<file path="config.mk">
export PLATFORM = asap7
export DESIGN_NAME = mix_columns_iter
export DESIGN_NICKNAME = d
export VERILOG_FILES = /design/src/rtl/aes_pkg.sv /design/src/rtl/mix_single_column.sv /design/src/rtl/mix_columns_iter.sv
export SDC_FILE = /design/constraint.sdc
export NUM_CORES = 1
export LEC_CHECK = 0
export ABC_AREA = 1
export BUFFER_PORTS_ARGS = -buffer_cell BUFx2_ASAP7_75t_R
export CORE_ASPECT_RATIO = 0.8
export CORE_MARGIN = 2
export CORE_UTILIZATION = 43
export CORNER = TC
export CTS_BUF_LIST = BUFx4_ASAP7_75t_R BUFx8_ASAP7_75t_R BUFx16f_ASAP7_75t_R
export CTS_CLUSTER_SIZE = 30
export DETAILED_ROUTE_END_ITERATION = 10
export GPL_ROUTABILITY_DRIVEN = 0
export GPL_TIMING_DRIVEN = 0
export PLACE_DENSITY_LB_ADDON = 0.08
export SETUP_SLACK_MARGIN = 50.0
export SLEW_MARGIN = 15
export SYNTH_ARGS = -nofsm -noshare
export SYNTH_HDL_FRONTEND = slang
export SYNTH_SLANG_ARGS = --single-unit
</file>
<file path="constraint.sdc">
# times in ps, capacitances in fF
create_clock -name clk -period 340 [get_ports clk]
set_clock_uncertainty 15 [all_clocks]
set_input_delay 68 -clock clk [delete_from_list [all_inputs] [get_ports clk]]
set_output_delay 68 -clock clk [all_outputs]
set_load 1 [all_outputs]
</file>
<file path="src/rtl/aes_pkg.sv">
// Shared AES definitions: MixColumns coefficient rows, the 4x4 byte state view,
// the iterator FSM encoding and the GF(2^8) multiplier.
package aes_pkg;

  // First matrix row; row r is this row rotated right by r.
  localparam logic [0:3][7:0] FwdCoef = {8'h02, 8'h03, 8'h01, 8'h01};
  localparam logic [0:3][7:0] InvCoef = {8'h0e, 8'h0b, 8'h0d, 8'h09};

  // s[r][c] lands at bits [127-8*(4r+c) -: 8] when viewed as 128 bits.
  typedef logic [0:3][0:3][7:0] state_t;

  typedef enum logic [1:0] {StIdle, StBusy, StDone} fsm_e;

  function automatic logic [7:0] gf_mul(input logic [7:0] a, input logic [7:0] b);
    logic [7:0] p;
    logic [7:0] x;
    p = '0;
    x = a;
    for (int i = 0; i < 8; i++) begin
      if (b[i]) p ^= x;
      x = {x[6:0], 1'b0} ^ (x[7] ? 8'h1b : 8'h00);
    end
    return p;
  endfunction

endpackage

</file>
<file path="src/rtl/mix_single_column.sv">
// Combinational (Inv)MixColumns of one 32-bit column; byte s[0] in bits [31:24].
module mix_single_column
  import aes_pkg::*;
(
  input  logic [31:0] col_i,
  input  logic        inv_i,
  output logic [31:0] col_o
);

  logic [0:3][7:0] row;

  always_comb begin
    row   = inv_i ? InvCoef : FwdCoef;
    col_o = '0;
    for (int r = 0; r < 4; r++) begin
      for (int k = 0; k < 4; k++) begin
        col_o[31-8*r -: 8] ^= gf_mul(row[2'(k - r)], col_i[31-8*k -: 8]);
      end
    end
  end

endmodule

</file>
<file path="src/rtl/mix_columns_iter.sv">
// Iterative MixColumns/InvMixColumns over a 128-bit AES state, transforming
// COLS_PER_CYCLE columns in place per cycle with valid/ready handshakes.
module mix_columns_iter
  import aes_pkg::*;
#(
  parameter int unsigned COLS_PER_CYCLE = 1
) (
  input  logic         clk,
  input  logic         rst_n,
  input  logic         in_valid,
  output logic         in_ready,
  input  logic [127:0] in_data,
  input  logic         in_inv,
  output logic         out_valid,
  input  logic         out_ready,
  output logic [127:0] out_data,
  output logic         busy
);

  if (!(COLS_PER_CYCLE == 1 || COLS_PER_CYCLE == 2 || COLS_PER_CYCLE == 4)) begin : g_bad_cols
    $error("mix_columns_iter: COLS_PER_CYCLE must be 1, 2 or 4");
  end

  localparam int unsigned Beats    = 4 / COLS_PER_CYCLE;
  localparam logic [1:0]  LastBeat = 2'(Beats - 1);

  fsm_e       fsm_q, fsm_d;
  state_t     state_q, state_d;
  logic       inv_q, inv_d;
  logic [1:0] beat_q, beat_d;

  logic [1:0]  col_idx [COLS_PER_CYCLE];
  logic [31:0] col_in  [COLS_PER_CYCLE];
  logic [31:0] col_out [COLS_PER_CYCLE];

  always_comb begin
    for (int g = 0; g < COLS_PER_CYCLE; g++) begin
      col_idx[g] = 2'(32'(beat_q) * COLS_PER_CYCLE + 32'(g));
      col_in[g]  = {state_q[0][col_idx[g]], state_q[1][col_idx[g]],
                    state_q[2][col_idx[g]], state_q[3][col_idx[g]]};
    end
  end

  for (genvar g = 0; g < COLS_PER_CYCLE; g++) begin : g_col
    mix_single_column u_col (
      .col_i (col_in[g]),
      .inv_i (inv_q),
      .col_o (col_out[g])
    );
  end

  always_comb begin
    fsm_d   = fsm_q;
    state_d = state_q;
    inv_d   = inv_q;
    beat_d  = beat_q;
    unique case (fsm_q)
      StIdle: begin
        if (in_valid) begin
          state_d = in_data;
          inv_d   = in_inv;
          beat_d  = '0;
          fsm_d   = StBusy;
        end
      end
      StBusy: begin
        for (int g = 0; g < COLS_PER_CYCLE; g++) begin
          for (int r = 0; r < 4; r++) begin
            state_d[r][col_idx[g]] = col_out[g][31-8*r -: 8];
          end
        end
        beat_d = beat_q + 2'd1;
        if (beat_q == LastBeat) fsm_d = StDone;
      end
      StDone: begin
        if (out_ready) fsm_d = StIdle;
      end
      default: fsm_d = StIdle;
    endcase
  end

  always_ff @(posedge clk or negedge rst_n) begin
    if (!rst_n) begin
      fsm_q   <= StIdle;
      state_q <= '0;
      inv_q   <= 1'b0;
      beat_q  <= '0;
    end else begin
      fsm_q   <= fsm_d;
      state_q <= state_d;
      inv_q   <= inv_d;
      beat_q  <= beat_d;
    end
  end

  assign in_ready  = (fsm_q == StIdle);
  assign out_valid = (fsm_q == StDone);
  assign busy      = (fsm_q != StIdle);
  assign out_data  = state_q;

endmodule

</file>
==> key figures, run 1 <==
Outcome
  – Status: complete, but fails checks
  – Failing checks: setup timing

Worst setup path
  – Arrival time of the worst setup path: 478 ps
  – Cells along the critical path: BUFx12 > INVx11 > NOR2x2 > BUFx12f > AOI22x1 > NAND2x2 > BUFx6f > XOR2x2 > XNOR2x2 > INVx1 > AOI21x1 > OAI21x1 > AOI21x1
  – Setup crit start kind: register
  – Endpoint class of the critical path: register
  – Most used cell, CP: AOI21x1
  – Buf+Inv Stages, Crit Path: 5
  – Crit-path max FO: 6
  – Top delay family on crit path: compound AO/OA/AOI/OAI gates
  – R2R Path End: out_data[101]$_DFFE_PN0P_
  – R2R depth: 13
  – Slowest CP cell: DFFASRHQNx1
  – Flop2flop setup slack: -93 ps
  – Worst R2R Start: beat_q[0]$_DFFE_PN0P_
  – Req. time, crit path: 385 ps
  – Critical Path Max Stage Delay: 59 ps
  – Worst setup path class: reg2reg

Drt
  – Vias per cell: 7.49
  – Final WL: 6150 um
  – Iteration-0 DRC Markers: 216
  – Routed Antenna Nets: 0
  – First-pass iteration count of the detailed router: 4
  – DRC Markers: 0
  – Vias: 15,100
  – Routed M3 length: 2920 um
  – WL/cell: 3.06 um
  – WL M2: 2270 um
  – Routed M4 length: 688 um

Timing
  – Min Tclk post-route: 433 ps
  – RSZ-0062 raised after global routing: true
  – Relative slew margins: 52.0%
  – Final Max Slew Viols: 0
  – Worst-Margin Slew: 154 ps
  – Final setup violation count: 128
  – Period utilization: 127%
  – Final Hold Vio Count: 0
  – FMAX: 2310 MHz
  – Worst setup margin: -93.0 ps

Run
  – Max cap viols: 0

Final layout
  – Final #Nets: 2,001
  – Core Util, Final: 57.2%
  – Layout cell share with drive strength beyond 1: 43.4%
  – Commonest non-fill, non-tap cell in the layout: BUFx2
  – Area Growth Syn to Fin: 31.3%
  – Final Instance Area: 228 sq um
  – Most frequent cells in the layout: 407 x BUFx2, 180 x OAI21x1, 169 x INVx1
  – Antenna diodes: 0

Floorplan
  – Die area: 582 sq um
  – # IOs: 264
  – Rows: 66
  – Die Y: 22.0 um
  – Die Wd: 26.5 um
  – Initial core utilization: 43.5%
  – Core area: 399 sq um

GRT
  – First-pass GRT wire length: 8700 um
  – All-Layer GR Usage: 12.6%
  – Pin count of the biggest net entering global routing: 53
  – Grt total ovfl: 0
  – Vias in the first global route: 13,400

Logic synthesis
  – Cell count after synthesis: 1,273
  – Main combinational cell family by area after synthesis: compound AO/OA/AOI/OAI gates
  – Yosys synthesis warning count: 1
  – Post-synthesis simple-gate area fraction: 16.2%
  – XOR/XNOR share of the synthesized area: 12.9%
  – Flops & latches, synth: 133
  – Synth Cell Area: 174 sq um
  – Yosys top cell area share: 29.0%
  – Compound-Gate Fraction of Synth Area: 32.8%
  – Syn Area/Cell: 0.137 sq um
  – Adder-cell area share of the yosys netlist: 0%
  – Synth area leaders: DFFASRHQNx1 29%, AOI22x1 13%, OAI21x1 12%
  – Largest area contributor in the netlist: DFFASRHQNx1
  – Sequential share of the synthesized area: 29.0%
  – Post-synth cell types: 38

Clock network
  – H-tree levels: 4
  – Clk root buf: BUFx8
  – Clk Latency, worst-skew pair: 82 ps
  – Clk buf depth: 2
  – CTS tree: built
  – Clock sinks: 133
  – Cts bufs inserted: 17
  – Register clock-pin slew on the reported worst setup and hold paths: 13 ps

Hold path
  – Worst Hold End: out_data[101]$_DFFE_PN0P_
  – Worst Hold Depth: 4
  – Worst Hold Class: in2reg
  – Min-delay src: in_data[101]

Placed design
  – Port-buffer cells: 263
  – Post-detail-place hpwl: 4730 um
  – DP Area: 204 sq um
sequential cells by signal, summed over array words and instances (netlist names):
| register | flops |
|---|---|
| out_data | 128 |
| inv_q | 1 |
| fsm_q | 2 |
| beat_q | 2 |
final cells by class:
class	count	area, sq um
clock buffer	23	6.07
tie	133	5.82
sequential	133	50.4
tap	132	3.85
clock inverter	9	0.642
timing repair buffer	444	34.7
inverter	207	9.99
fill	2265	171
buffer	64	7.61
multi-input combinational	868	109
metrics by stage:
stage | setup WS (ps) | hold WS, ps | TNS (ps) | instances
2_1_floorplan | -40.3 | 31.8 | -3604 | 1405
5_1_grt | -98.3 | 3.10 | -10815 | 2013
6_report | -93.0 | 8.22 | -9815 | 2013
4_1_cts | -80.9 | 3.00 | -8756 | 1997
3_3_place_gp | -86.4 | 55.7 | -9563 | 1800
3_5_place_dp | -86.8 | 56.2 | -9454 | 1802
synthesized netlist by cell type (all sizes together):
| cell type | instances |
|---|---|
| NAND3 | 17 |
| AO32 | 3 |
| AOI21 | 58 |
| INV | 207 |
| OAI21 | 180 |
| AO21 | 31 |
| AND3 | 5 |
| XOR2 | 120 |
| AOI22 | 153 |
| AO22 | 1 |
| AOI211 | 1 |
| OA21 | 17 |
| AND2 | 33 |
| TIEHI | 1 |
| NOR2 | 98 |
| DFFASRHQN | 133 |
| NOR3 | 8 |
| OAI22 | 12 |
| OA22 | 1 |
| NAND2 | 109 |
| OR3 | 3 |
| XNOR2 | 18 |
| BUF | 64 |
tightest hold or removal path, stage by stage:
cell and delay [ps]:
BUFx2 15, INVx1 6, OA21x2 20, AOI21x1 9
how the worst max path moves through the flow:
stage | start | to | slack (ps) | cells past startpoint
2_1_floorplan | beat_q[0]$_DFFE_PN0P_ | out_data[91]$_DFFE_PN0P_ | -40 | 11
3_3_place_gp | beat_q[0]$_DFFE_PN0P_ | out_data[21]$_DFFE_PN0P_ | -86 | 12
3_5_place_dp | beat_q[0]$_DFFE_PN0P_ | out_data[20]$_DFFE_PN0P_ | -87 | 13
4_1_cts | beat_q[0]$_DFFE_PN0P_ | out_data[21]$_DFFE_PN0P_ | -81 | 12
5_1_grt | beat_q[0]$_DFFE_PN0P_ | out_data[19]$_DFFE_PN0P_ | -98 | 12
6_report | beat_q[0]$_DFFE_PN0P_ | out_data[101]$_DFFE_PN0P_ | -93 | 13
metal layers:
metal | track usage, % | part of all wire [%] | vias to the layer above
M1 | - | - | 5261
M2 | 28.5 | 37 | 8500
M3 | 24.9 | 48 | 1088
M4 | 4.50 | 11 | 227
M5 | 3.46 | 4.4 | 2
M6 | 0 | 0 | 0
M7 | 0 | 0 | -
cell families (layout without fill, tap and decap cells):
logic type,Yosys count,in the layout
other,1,133
xor gates and xnor gates,138,138
DFF,133,133
AOI/OAI and AO/OA,457,457
and+or+nand+nor,273,273
buffers and inverters,271,747
timing repair:
item,4_1_cts,5_1_grt
gates cloned,3,0
setup buffers,43,16
hold endpoints to repair,145,0
endpoints found under the setup margin,137,147
resized for setup,59,24
hold buffers,117,0
pin swaps,50,36
Power of run 1 is left out: the tool's default activity adds up to more than one toggle a clock period on the data nets, which glitch-free logic cannot reach.
==> run 2, diff against run 1 <==
--- a/config.mk
+++ b/config.mk
@@ -6,12 +6,13 @@
 export NUM_CORES = 1
 export LEC_CHECK = 0
 export ABC_AREA = 1
+export ABC_CLOCK_PERIOD_IN_PS = 340
 export BUFFER_PORTS_ARGS = -buffer_cell BUFx2_ASAP7_75t_R
 export CORE_ASPECT_RATIO = 0.8
 export CORE_MARGIN = 2
 export CORE_UTILIZATION = 43
 export CORNER = TC
-export CTS_BUF_LIST = BUFx4_ASAP7_75t_R BUFx8_ASAP7_75t_R BUFx16f_ASAP7_75t_R
+export CTS_BUF_LIST = BUFx2_ASAP7_75t_R BUFx4_ASAP7_75t_R BUFx8_ASAP7_75t_R
 export CTS_CLUSTER_SIZE = 30
 export DETAILED_ROUTE_END_ITERATION = 10
 export GPL_ROUTABILITY_DRIVEN = 0
==> key figures, run 2 (synthesis gave the netlist of run 1 again) <==
Worst setup path
  – Crit-path max FO: 8 (+2)
  – R2R depth: 13 (unchanged)
  – Req. time, crit path: 372 ps (-12 ps)
  – Worst setup path class: reg2reg
  – Flop2flop setup slack: -85 ps (+8 ps)
  – Cells along the critical path: BUFx12 > INVx11 > NOR2x2 > BUFx12f > AOI22x1 > NAND2x2 > BUFx6f > XOR2x2 > XNOR2x2 > INVx2 > AOI21x1 > OAI21x1 > AOI21x1
  – Arrival time of the worst setup path: 457 ps (-20 ps)
  – Setup crit start kind: register
  – Critical path endpoint: out_data[101]$_DFFE_PN0P_
  – Worst R2R Start: beat_q[1]$_DFFE_PN0P_
  – Slowest CP cell: DFFASRHQNx1
  – CP Depth: 13 (unchanged)
  – Critical Path Max Stage Delay: 60 ps (about the same)
  – CP startpoint: beat_q[1]$_DFFE_PN0P_
  – Most used cell, CP: AOI21x1
  – Top delay family on crit path: buffers and inverters
  – Buf+Inv Stages, Crit Path: 5 (unchanged)
  – R2R Path End: out_data[101]$_DFFE_PN0P_
  – Endpoint class of the critical path: register

Timing
  – Period utilization: 125% (-2.3 points)
  – Relative slew margins: 58.9% (+6.9 points)
  – Worst-Margin Slew: 132 ps (-22.0 ps)
  – Final Max Slew Viols: 0 (unchanged)
  – FMAX: 2350 MHz (+1.8%)
  – Final TNS setup: -9344 ps (+472 ps)
  – RSZ-0062 raised after global routing: true
  – Fin Hold WS: 5.98 ps (-2.24 ps)
  – Final setup violation count: 128 (unchanged)
  – Worst setup margin: -85.3 ps (+7.74 ps)
  – Min Tclk post-route: 425 ps (-7.74 ps)
  – Final Hold Vio Count: 0 (unchanged)

Drt
  – Routed Antenna Nets: 0 (unchanged)
  – Vias per cell: 7.64 (+2.0%)
  – Iteration-0 DRC Markers: 195 (-9.7%)
  – First-pass iteration count of the detailed router: 4 (unchanged)
  – DRC Markers: 0 (unchanged)
  – WL/cell: 3.20 um (+4.6%)
  – Vias: 14,700 (-2.7%)
  – Final WL: 6140 um (-0.16%)

Floorplan
  – Die Wd: 26.5 um (unchanged)
  – # IOs: 264 (unchanged)
  – Die area: 582 sq um (unchanged)
  – Core area: 399 sq um (unchanged)
  – Rows: 66 (unchanged)
  – Die Y: 22.0 um (unchanged)
  – Initial core utilization: 43.5% (unchanged)

Clock network
  – Clk buf depth: 2 (unchanged)
  – Clock sinks: 133 (unchanged)
  – Clk root buf: BUFx8
  – Clk Latency, worst-skew pair: 67 ps (-15 ps)
  – CTS tree: built
  – Cts bufs inserted: 17 (unchanged)
  – Register clock-pin slew on the reported worst setup and hold paths: 17 ps (+4 ps)
  – H-tree levels: 4 (unchanged)

GRT
  – All-Layer GR Usage: 12.5% (-0.10 points)
  – Pin count of the biggest net entering global routing: 53 (unchanged)
  – First-pass GRT wire length: 8590 um (-1.3%)
  – Grt total ovfl: 0 (unchanged)
  – Vias in the first global route: 12,900 (-3.8%)

Final layout
  – Area Growth Syn to Fin: 26.6%
  – Fill cell count: 2,290 (+1.1%)
  – Number of flip-flops under the largest register name: 128 (unchanged)
  – Most frequent cells in the layout: 292 x BUFx2, 181 x INVx1, 180 x OAI21x1
  – Layout cell share with drive strength beyond 1: 40.2% (-3.2 points)
  – Core Util, Final: 55.1% (-2.1 points)
  – Antenna diodes: 0 (unchanged)
  – Commonest non-fill, non-tap cell in the layout: BUFx2
  – Multi-input logic area: 110 sq um (+0.31%)
  – Final #Nets: 1,909 (-4.6%)
  – FF/Latch Area: 50.4 sq um (unchanged)

Hold path
  – Worst Hold Class: in2reg
  – Min-delay src: in_data[94]
  – Worst Hold Depth: 3 (-1)

Run
  – Max cap viols: 0 (unchanged)

Placed design
  – Port-buffer cells: 263 (unchanged)
  – Post-Place Setup Slack: -86.8 ps (unchanged)
  – Post-detail-place hpwl: 4730 um (unchanged)

Outcome
  – Failing checks: setup timing
  – Status: complete, but fails checks
run 2: cell types whose count changed in the layout (fill, tap and decap cells not counted), moves of 11 or more:
| cell | delta |
|---|---|
| BUFx8 | +16 |
| INVx1 | +12 |
| BUFx2 | -115 |
| BUFx16f | -16 |
| INVx2 | -11 |
| BUFx3 | +21 |
run 2: how the worst min path moves through the flow:
stage | slack (ps) | endpoint
floorplan | 32 | beat_q[0]$_DFFE_PN0P_
global placement | 56 | out_data[101]$_DFFE_PN0P_
detailed placement | 56 | out_data[40]$_DFFE_PN0P_
CTS | 2 | out_data[37]$_DFFE_PN0P_
global route | 2 | out_data[45]$_DFFE_PN0P_
finish | 6 | out_data[94]$_DFFE_PN0P_
run 2: per-layer routing:
metal / wire length [um] / GRT usage, %
M7: 0 / 0
M6: 0 / 0
M5: 257 / 3.25
M4: 729 / 5.00
M3: 2910 / 24.8
M2: 2240 / 27.9
run 2: through the flow:
| stage | cells | cell area, sq um |
|---|---|---|
| 2_1_floorplan | 1405 | 181 |
| 3_3_place_gp | 1800 | 204 |
| 3_5_place_dp | 1802 | 204 |
| 4_1_cts | 1895 | 217 |
| 5_1_grt | 1921 | 220 |
| 6_report | 1921 | 220 |
run 2: final cells by class:
type / instances / share of cell area [%]
clock buffers: 23 / 1.64
multi-input cells: 868 / 49.8
flip-flops and latches: 133 / 22.9
repair buffers: 352 / 13.1
plain buffers: 64 / 3.46
inverters: 207 / 4.47
tie cells: 133 / 2.64
clock inverters: 9 / 0.291
well taps: 132 / 1.75
run 2: repair_timing:
item                                   CTS  global route
cloned                                   2             2
setup buffers                           58            24
endpoints found under the hold margin   30             0
gates resized for setup                 54            28
pin swaps                               72            55
hold buffers                             1             0
setup endpoints to repair              132           133
run 2: worst reg2reg max path, delay by kind of cell, from the launching register on:
family | cells | stage delay, ps
buf+inv | 5 | 115
compound gates | 4 | 104
xor+xnor | 2 | 64
flops | 1 | 60
simple gates | 2 | 48
Power of run 2 is left out for the same reason.
==> run 3, diff against run 2 <==
--- a/config.mk
+++ b/config.mk
@@ -7,7 +7,7 @@
 export LEC_CHECK = 0
 export ABC_AREA = 1
 export ABC_CLOCK_PERIOD_IN_PS = 340
-export BUFFER_PORTS_ARGS = -buffer_cell BUFx2_ASAP7_75t_R
+export BUFFER_PORTS_ARGS = -buffer_cell BUFx3_ASAP7_75t_R
 export CORE_ASPECT_RATIO = 0.8
 export CORE_MARGIN = 2
 export CORE_UTILIZATION = 43
@@ -17,6 +17,7 @@
 export DETAILED_ROUTE_END_ITERATION = 10
 export GPL_ROUTABILITY_DRIVEN = 0
 export GPL_TIMING_DRIVEN = 0
+export HOLD_SLACK_MARGIN = 8.0
 export PLACE_DENSITY_LB_ADDON = 0.08
 export SETUP_SLACK_MARGIN = 50.0
 export SLEW_MARGIN = 15
==> key figures, run 3 (synthesis gave the netlist of run 1 again) <==
Outcome
  – Status: complete, but fails checks
  – Failing checks: setup timing

Final layout
  – Most frequent cells in the layout: 329 x BUFx3, 180 x INVx1, 180 x OAI21x1
  – Area Growth Syn to Fin: 33.1%
  – Commonest non-fill, non-tap cell in the layout: BUFx3
  – Core Util, Final: 58.0% (+2.8 points)
  – Fill cell count: 2,248 (-1.8%)
  – Layout cell share with drive strength beyond 1: 43.3% (+3.2 points)
  – Final #Nets: 2,014 (+5.5%)
  – Number of flip-flops under the largest register name: 128 (unchanged)
  – Antenna diodes: 0 (unchanged)

Clock network
  – Cts bufs inserted: 17 (unchanged)
  – Clk root buf: BUFx8
  – Clock sinks: 133 (unchanged)
  – Clk Latency, worst-skew pair: 69 ps (about the same)
  – Register clock-pin slew on the reported worst setup and hold paths: 16 ps (about the same)
  – Clk buf depth: 2 (unchanged)
  – CTS tree: built
  – H-tree levels: 4 (unchanged)

Run
  – Max cap viols: 0 (unchanged)

Timing
  – FMAX: 2340 MHz (-0.37%)
  – Relative slew margins: 62.2% (+3.3 points)
  – Period utilization: 126% (+0.47 points)
  – Min Tclk post-route: 427 ps (+1.59 ps)
  – Worst setup margin: -86.9 ps (-1.59 ps)
  – Worst-Margin Slew: 121 ps (-10.6 ps)
  – Final setup violation count: 128 (unchanged)
  – Final Hold Vio Count: 0 (unchanged)
  – RSZ-0062 raised after global routing: true
  – Final TNS setup: -9103 ps (+241 ps)
  – Final Max Slew Viols: 0 (unchanged)

Drt
  – WL/cell: 3.00 um (-6.0%)
  – Routed Antenna Nets: 0 (unchanged)
  – First-pass iteration count of the detailed router: 6 (+2)
  – Iteration-0 DRC Markers: 217 (+11%)
  – Vias per cell: 7.49 (-1.9%)
  – Final WL: 6090 um (-0.90%)
  – Vias: 15,200 (+3.5%)
  – DRC Markers: 0 (unchanged)

Placed design
  – Post-Place Setup Slack: -87.4 ps (-0.590 ps)
  – Port-buffer cells: 263 (unchanged)
  – Post-detail-place hpwl: 4710 um (-0.47%)

Worst setup path
  – Flop2flop setup slack: -87 ps (-2 ps)
  – Arrival time of the worst setup path: 460 ps (+3 ps)
  – Most used cell, CP: AOI21x1
  – Worst setup path class: reg2reg
  – Setup crit start kind: register
  – Critical path endpoint: out_data[101]$_DFFE_PN0P_
  – Critical Path Max Stage Delay: 60 ps (about the same)
  – Worst R2R Start: beat_q[0]$_DFFE_PN0P_
  – CP startpoint: beat_q[0]$_DFFE_PN0P_
  – Slowest CP cell: DFFASRHQNx1
  – Req. time, crit path: 373 ps (about the same)
  – Endpoint class of the critical path: register
  – Crit-path max FO: 6 (-2)
  – R2R Path End: out_data[101]$_DFFE_PN0P_
  – Cells along the critical path: BUFx12 > INVx11 > NOR2x2 > BUFx12f > AOI22x1 > NAND2x2 > BUFx6f > XOR2x2 > XNOR2x2 > INVx2 > AOI21x1 > OAI21x1 > AOI21x1
  – R2R depth: 13 (unchanged)

Floorplan
  – Core area: 399 sq um (unchanged)
  – Die Y: 22.0 um (unchanged)
  – # IOs: 264 (unchanged)
  – Initial core utilization: 43.5% (unchanged)
  – Rows: 66 (unchanged)
  – Die area: 582 sq um (unchanged)
  – Die Wd: 26.5 um (unchanged)

GRT
  – Vias in the first global route: 13,600 (+4.8%)
  – Pin count of the biggest net entering global routing: 59 (+11%)
  – All-Layer GR Usage: 12.5% (+0.023 points)
  – First-pass GRT wire length: 8700 um (+1.3%)
  – Grt total ovfl: 0 (unchanged)

Hold path
  – Worst Hold Class: in2reg
-- run 3: cell types whose count changed in the layout (fill, tap and decap cells not counted), sizes merged --
| cell | change |
|---|---|
| BUF | +106 |
| INV | -1 |
-- run 3: how the worst min path moves through the flow --
stage	start	to	slack [ps]	cells after the start
detailed placement	out_data[40]$_DFFE_PN0P_	out_data[40]$_DFFE_PN0P_	56	2
CTS	in_valid	beat_q[0]$_DFFE_PN0P_	15	3
global route	in_valid	beat_q[0]$_DFFE_PN0P_	15	3
floorplan	rst_n	beat_q[0]$_DFFE_PN0P_	32	0
finish	in_valid	beat_q[0]$_DFFE_PN0P_	19	3
global placement	out_data[101]$_DFFE_PN0P_	out_data[101]$_DFFE_PN0P_	56	2
-- run 3: worst max-delay path, delay by kind of cell, from the launching register on --
family | cells | cell delay [ps]
buffers and inverters | 5 | 106
AO/OA/AOI/OAI | 4 | 104
XOR/XNOR | 2 | 64
flip-flops | 1 | 60
AND/OR/NAND/NOR | 2 | 40
-- run 3: cell type report --
| cell class | count | area (sq um) | area share, % |
|---|---|---|---|
| Buffer | 64 | 7.67 | 3.31 |
| Clock buffer | 24 | 3.89 | 1.68 |
| Clock inverter | 8 | 0.583 | 0.252 |
| Inverter | 207 | 9.81 | 4.24 |
| Multi-Input combinational cell | 868 | 109 | 47.3 |
| Sequential cell | 133 | 50.4 | 21.8 |
| Tap cell | 132 | 3.85 | 1.66 |
| Tie cell | 133 | 5.82 | 2.51 |
| Timing Repair Buffer | 457 | 40.0 | 17.3 |
-- run 3: metrics by stage --
| stage | hold WS, ps | instance area (sq um) | std cells |
|---|---|---|---|
| final | 19.1 | 231 | 2026 |
| after global routing | 14.9 | 231 | 2026 |
| after CTS | 15.0 | 229 | 2010 |
| after global placement | 55.7 | 207 | 1800 |
| after floorplan | 31.8 | 181 | 1405 |
| after detailed placement | 55.8 | 208 | 1802 |
-- run 3: timing repair --
action,4_1_cts,5_1_grt
cloned,3,0
hold buffers,118,0
endpoints found under the setup margin,132,132
setup buffers,55,16
resized for setup,64,12
endpoints found under the hold margin,145,0
pin swaps,91,60
-- run 3: routing by layer --
layer  wire [um]  up-vias  share of wire [%]  track usage [%]
M1             -     5279                  -                -
M2          2200     8557                 36             28.0
M3          2920     1122                 48             25.0
M4           716      223                 12             4.91
M5           249        0                4.1             3.13
M6             0        0                  0                0
M7             0        -                  0                0
Power of run 3 is left out for the same reason.
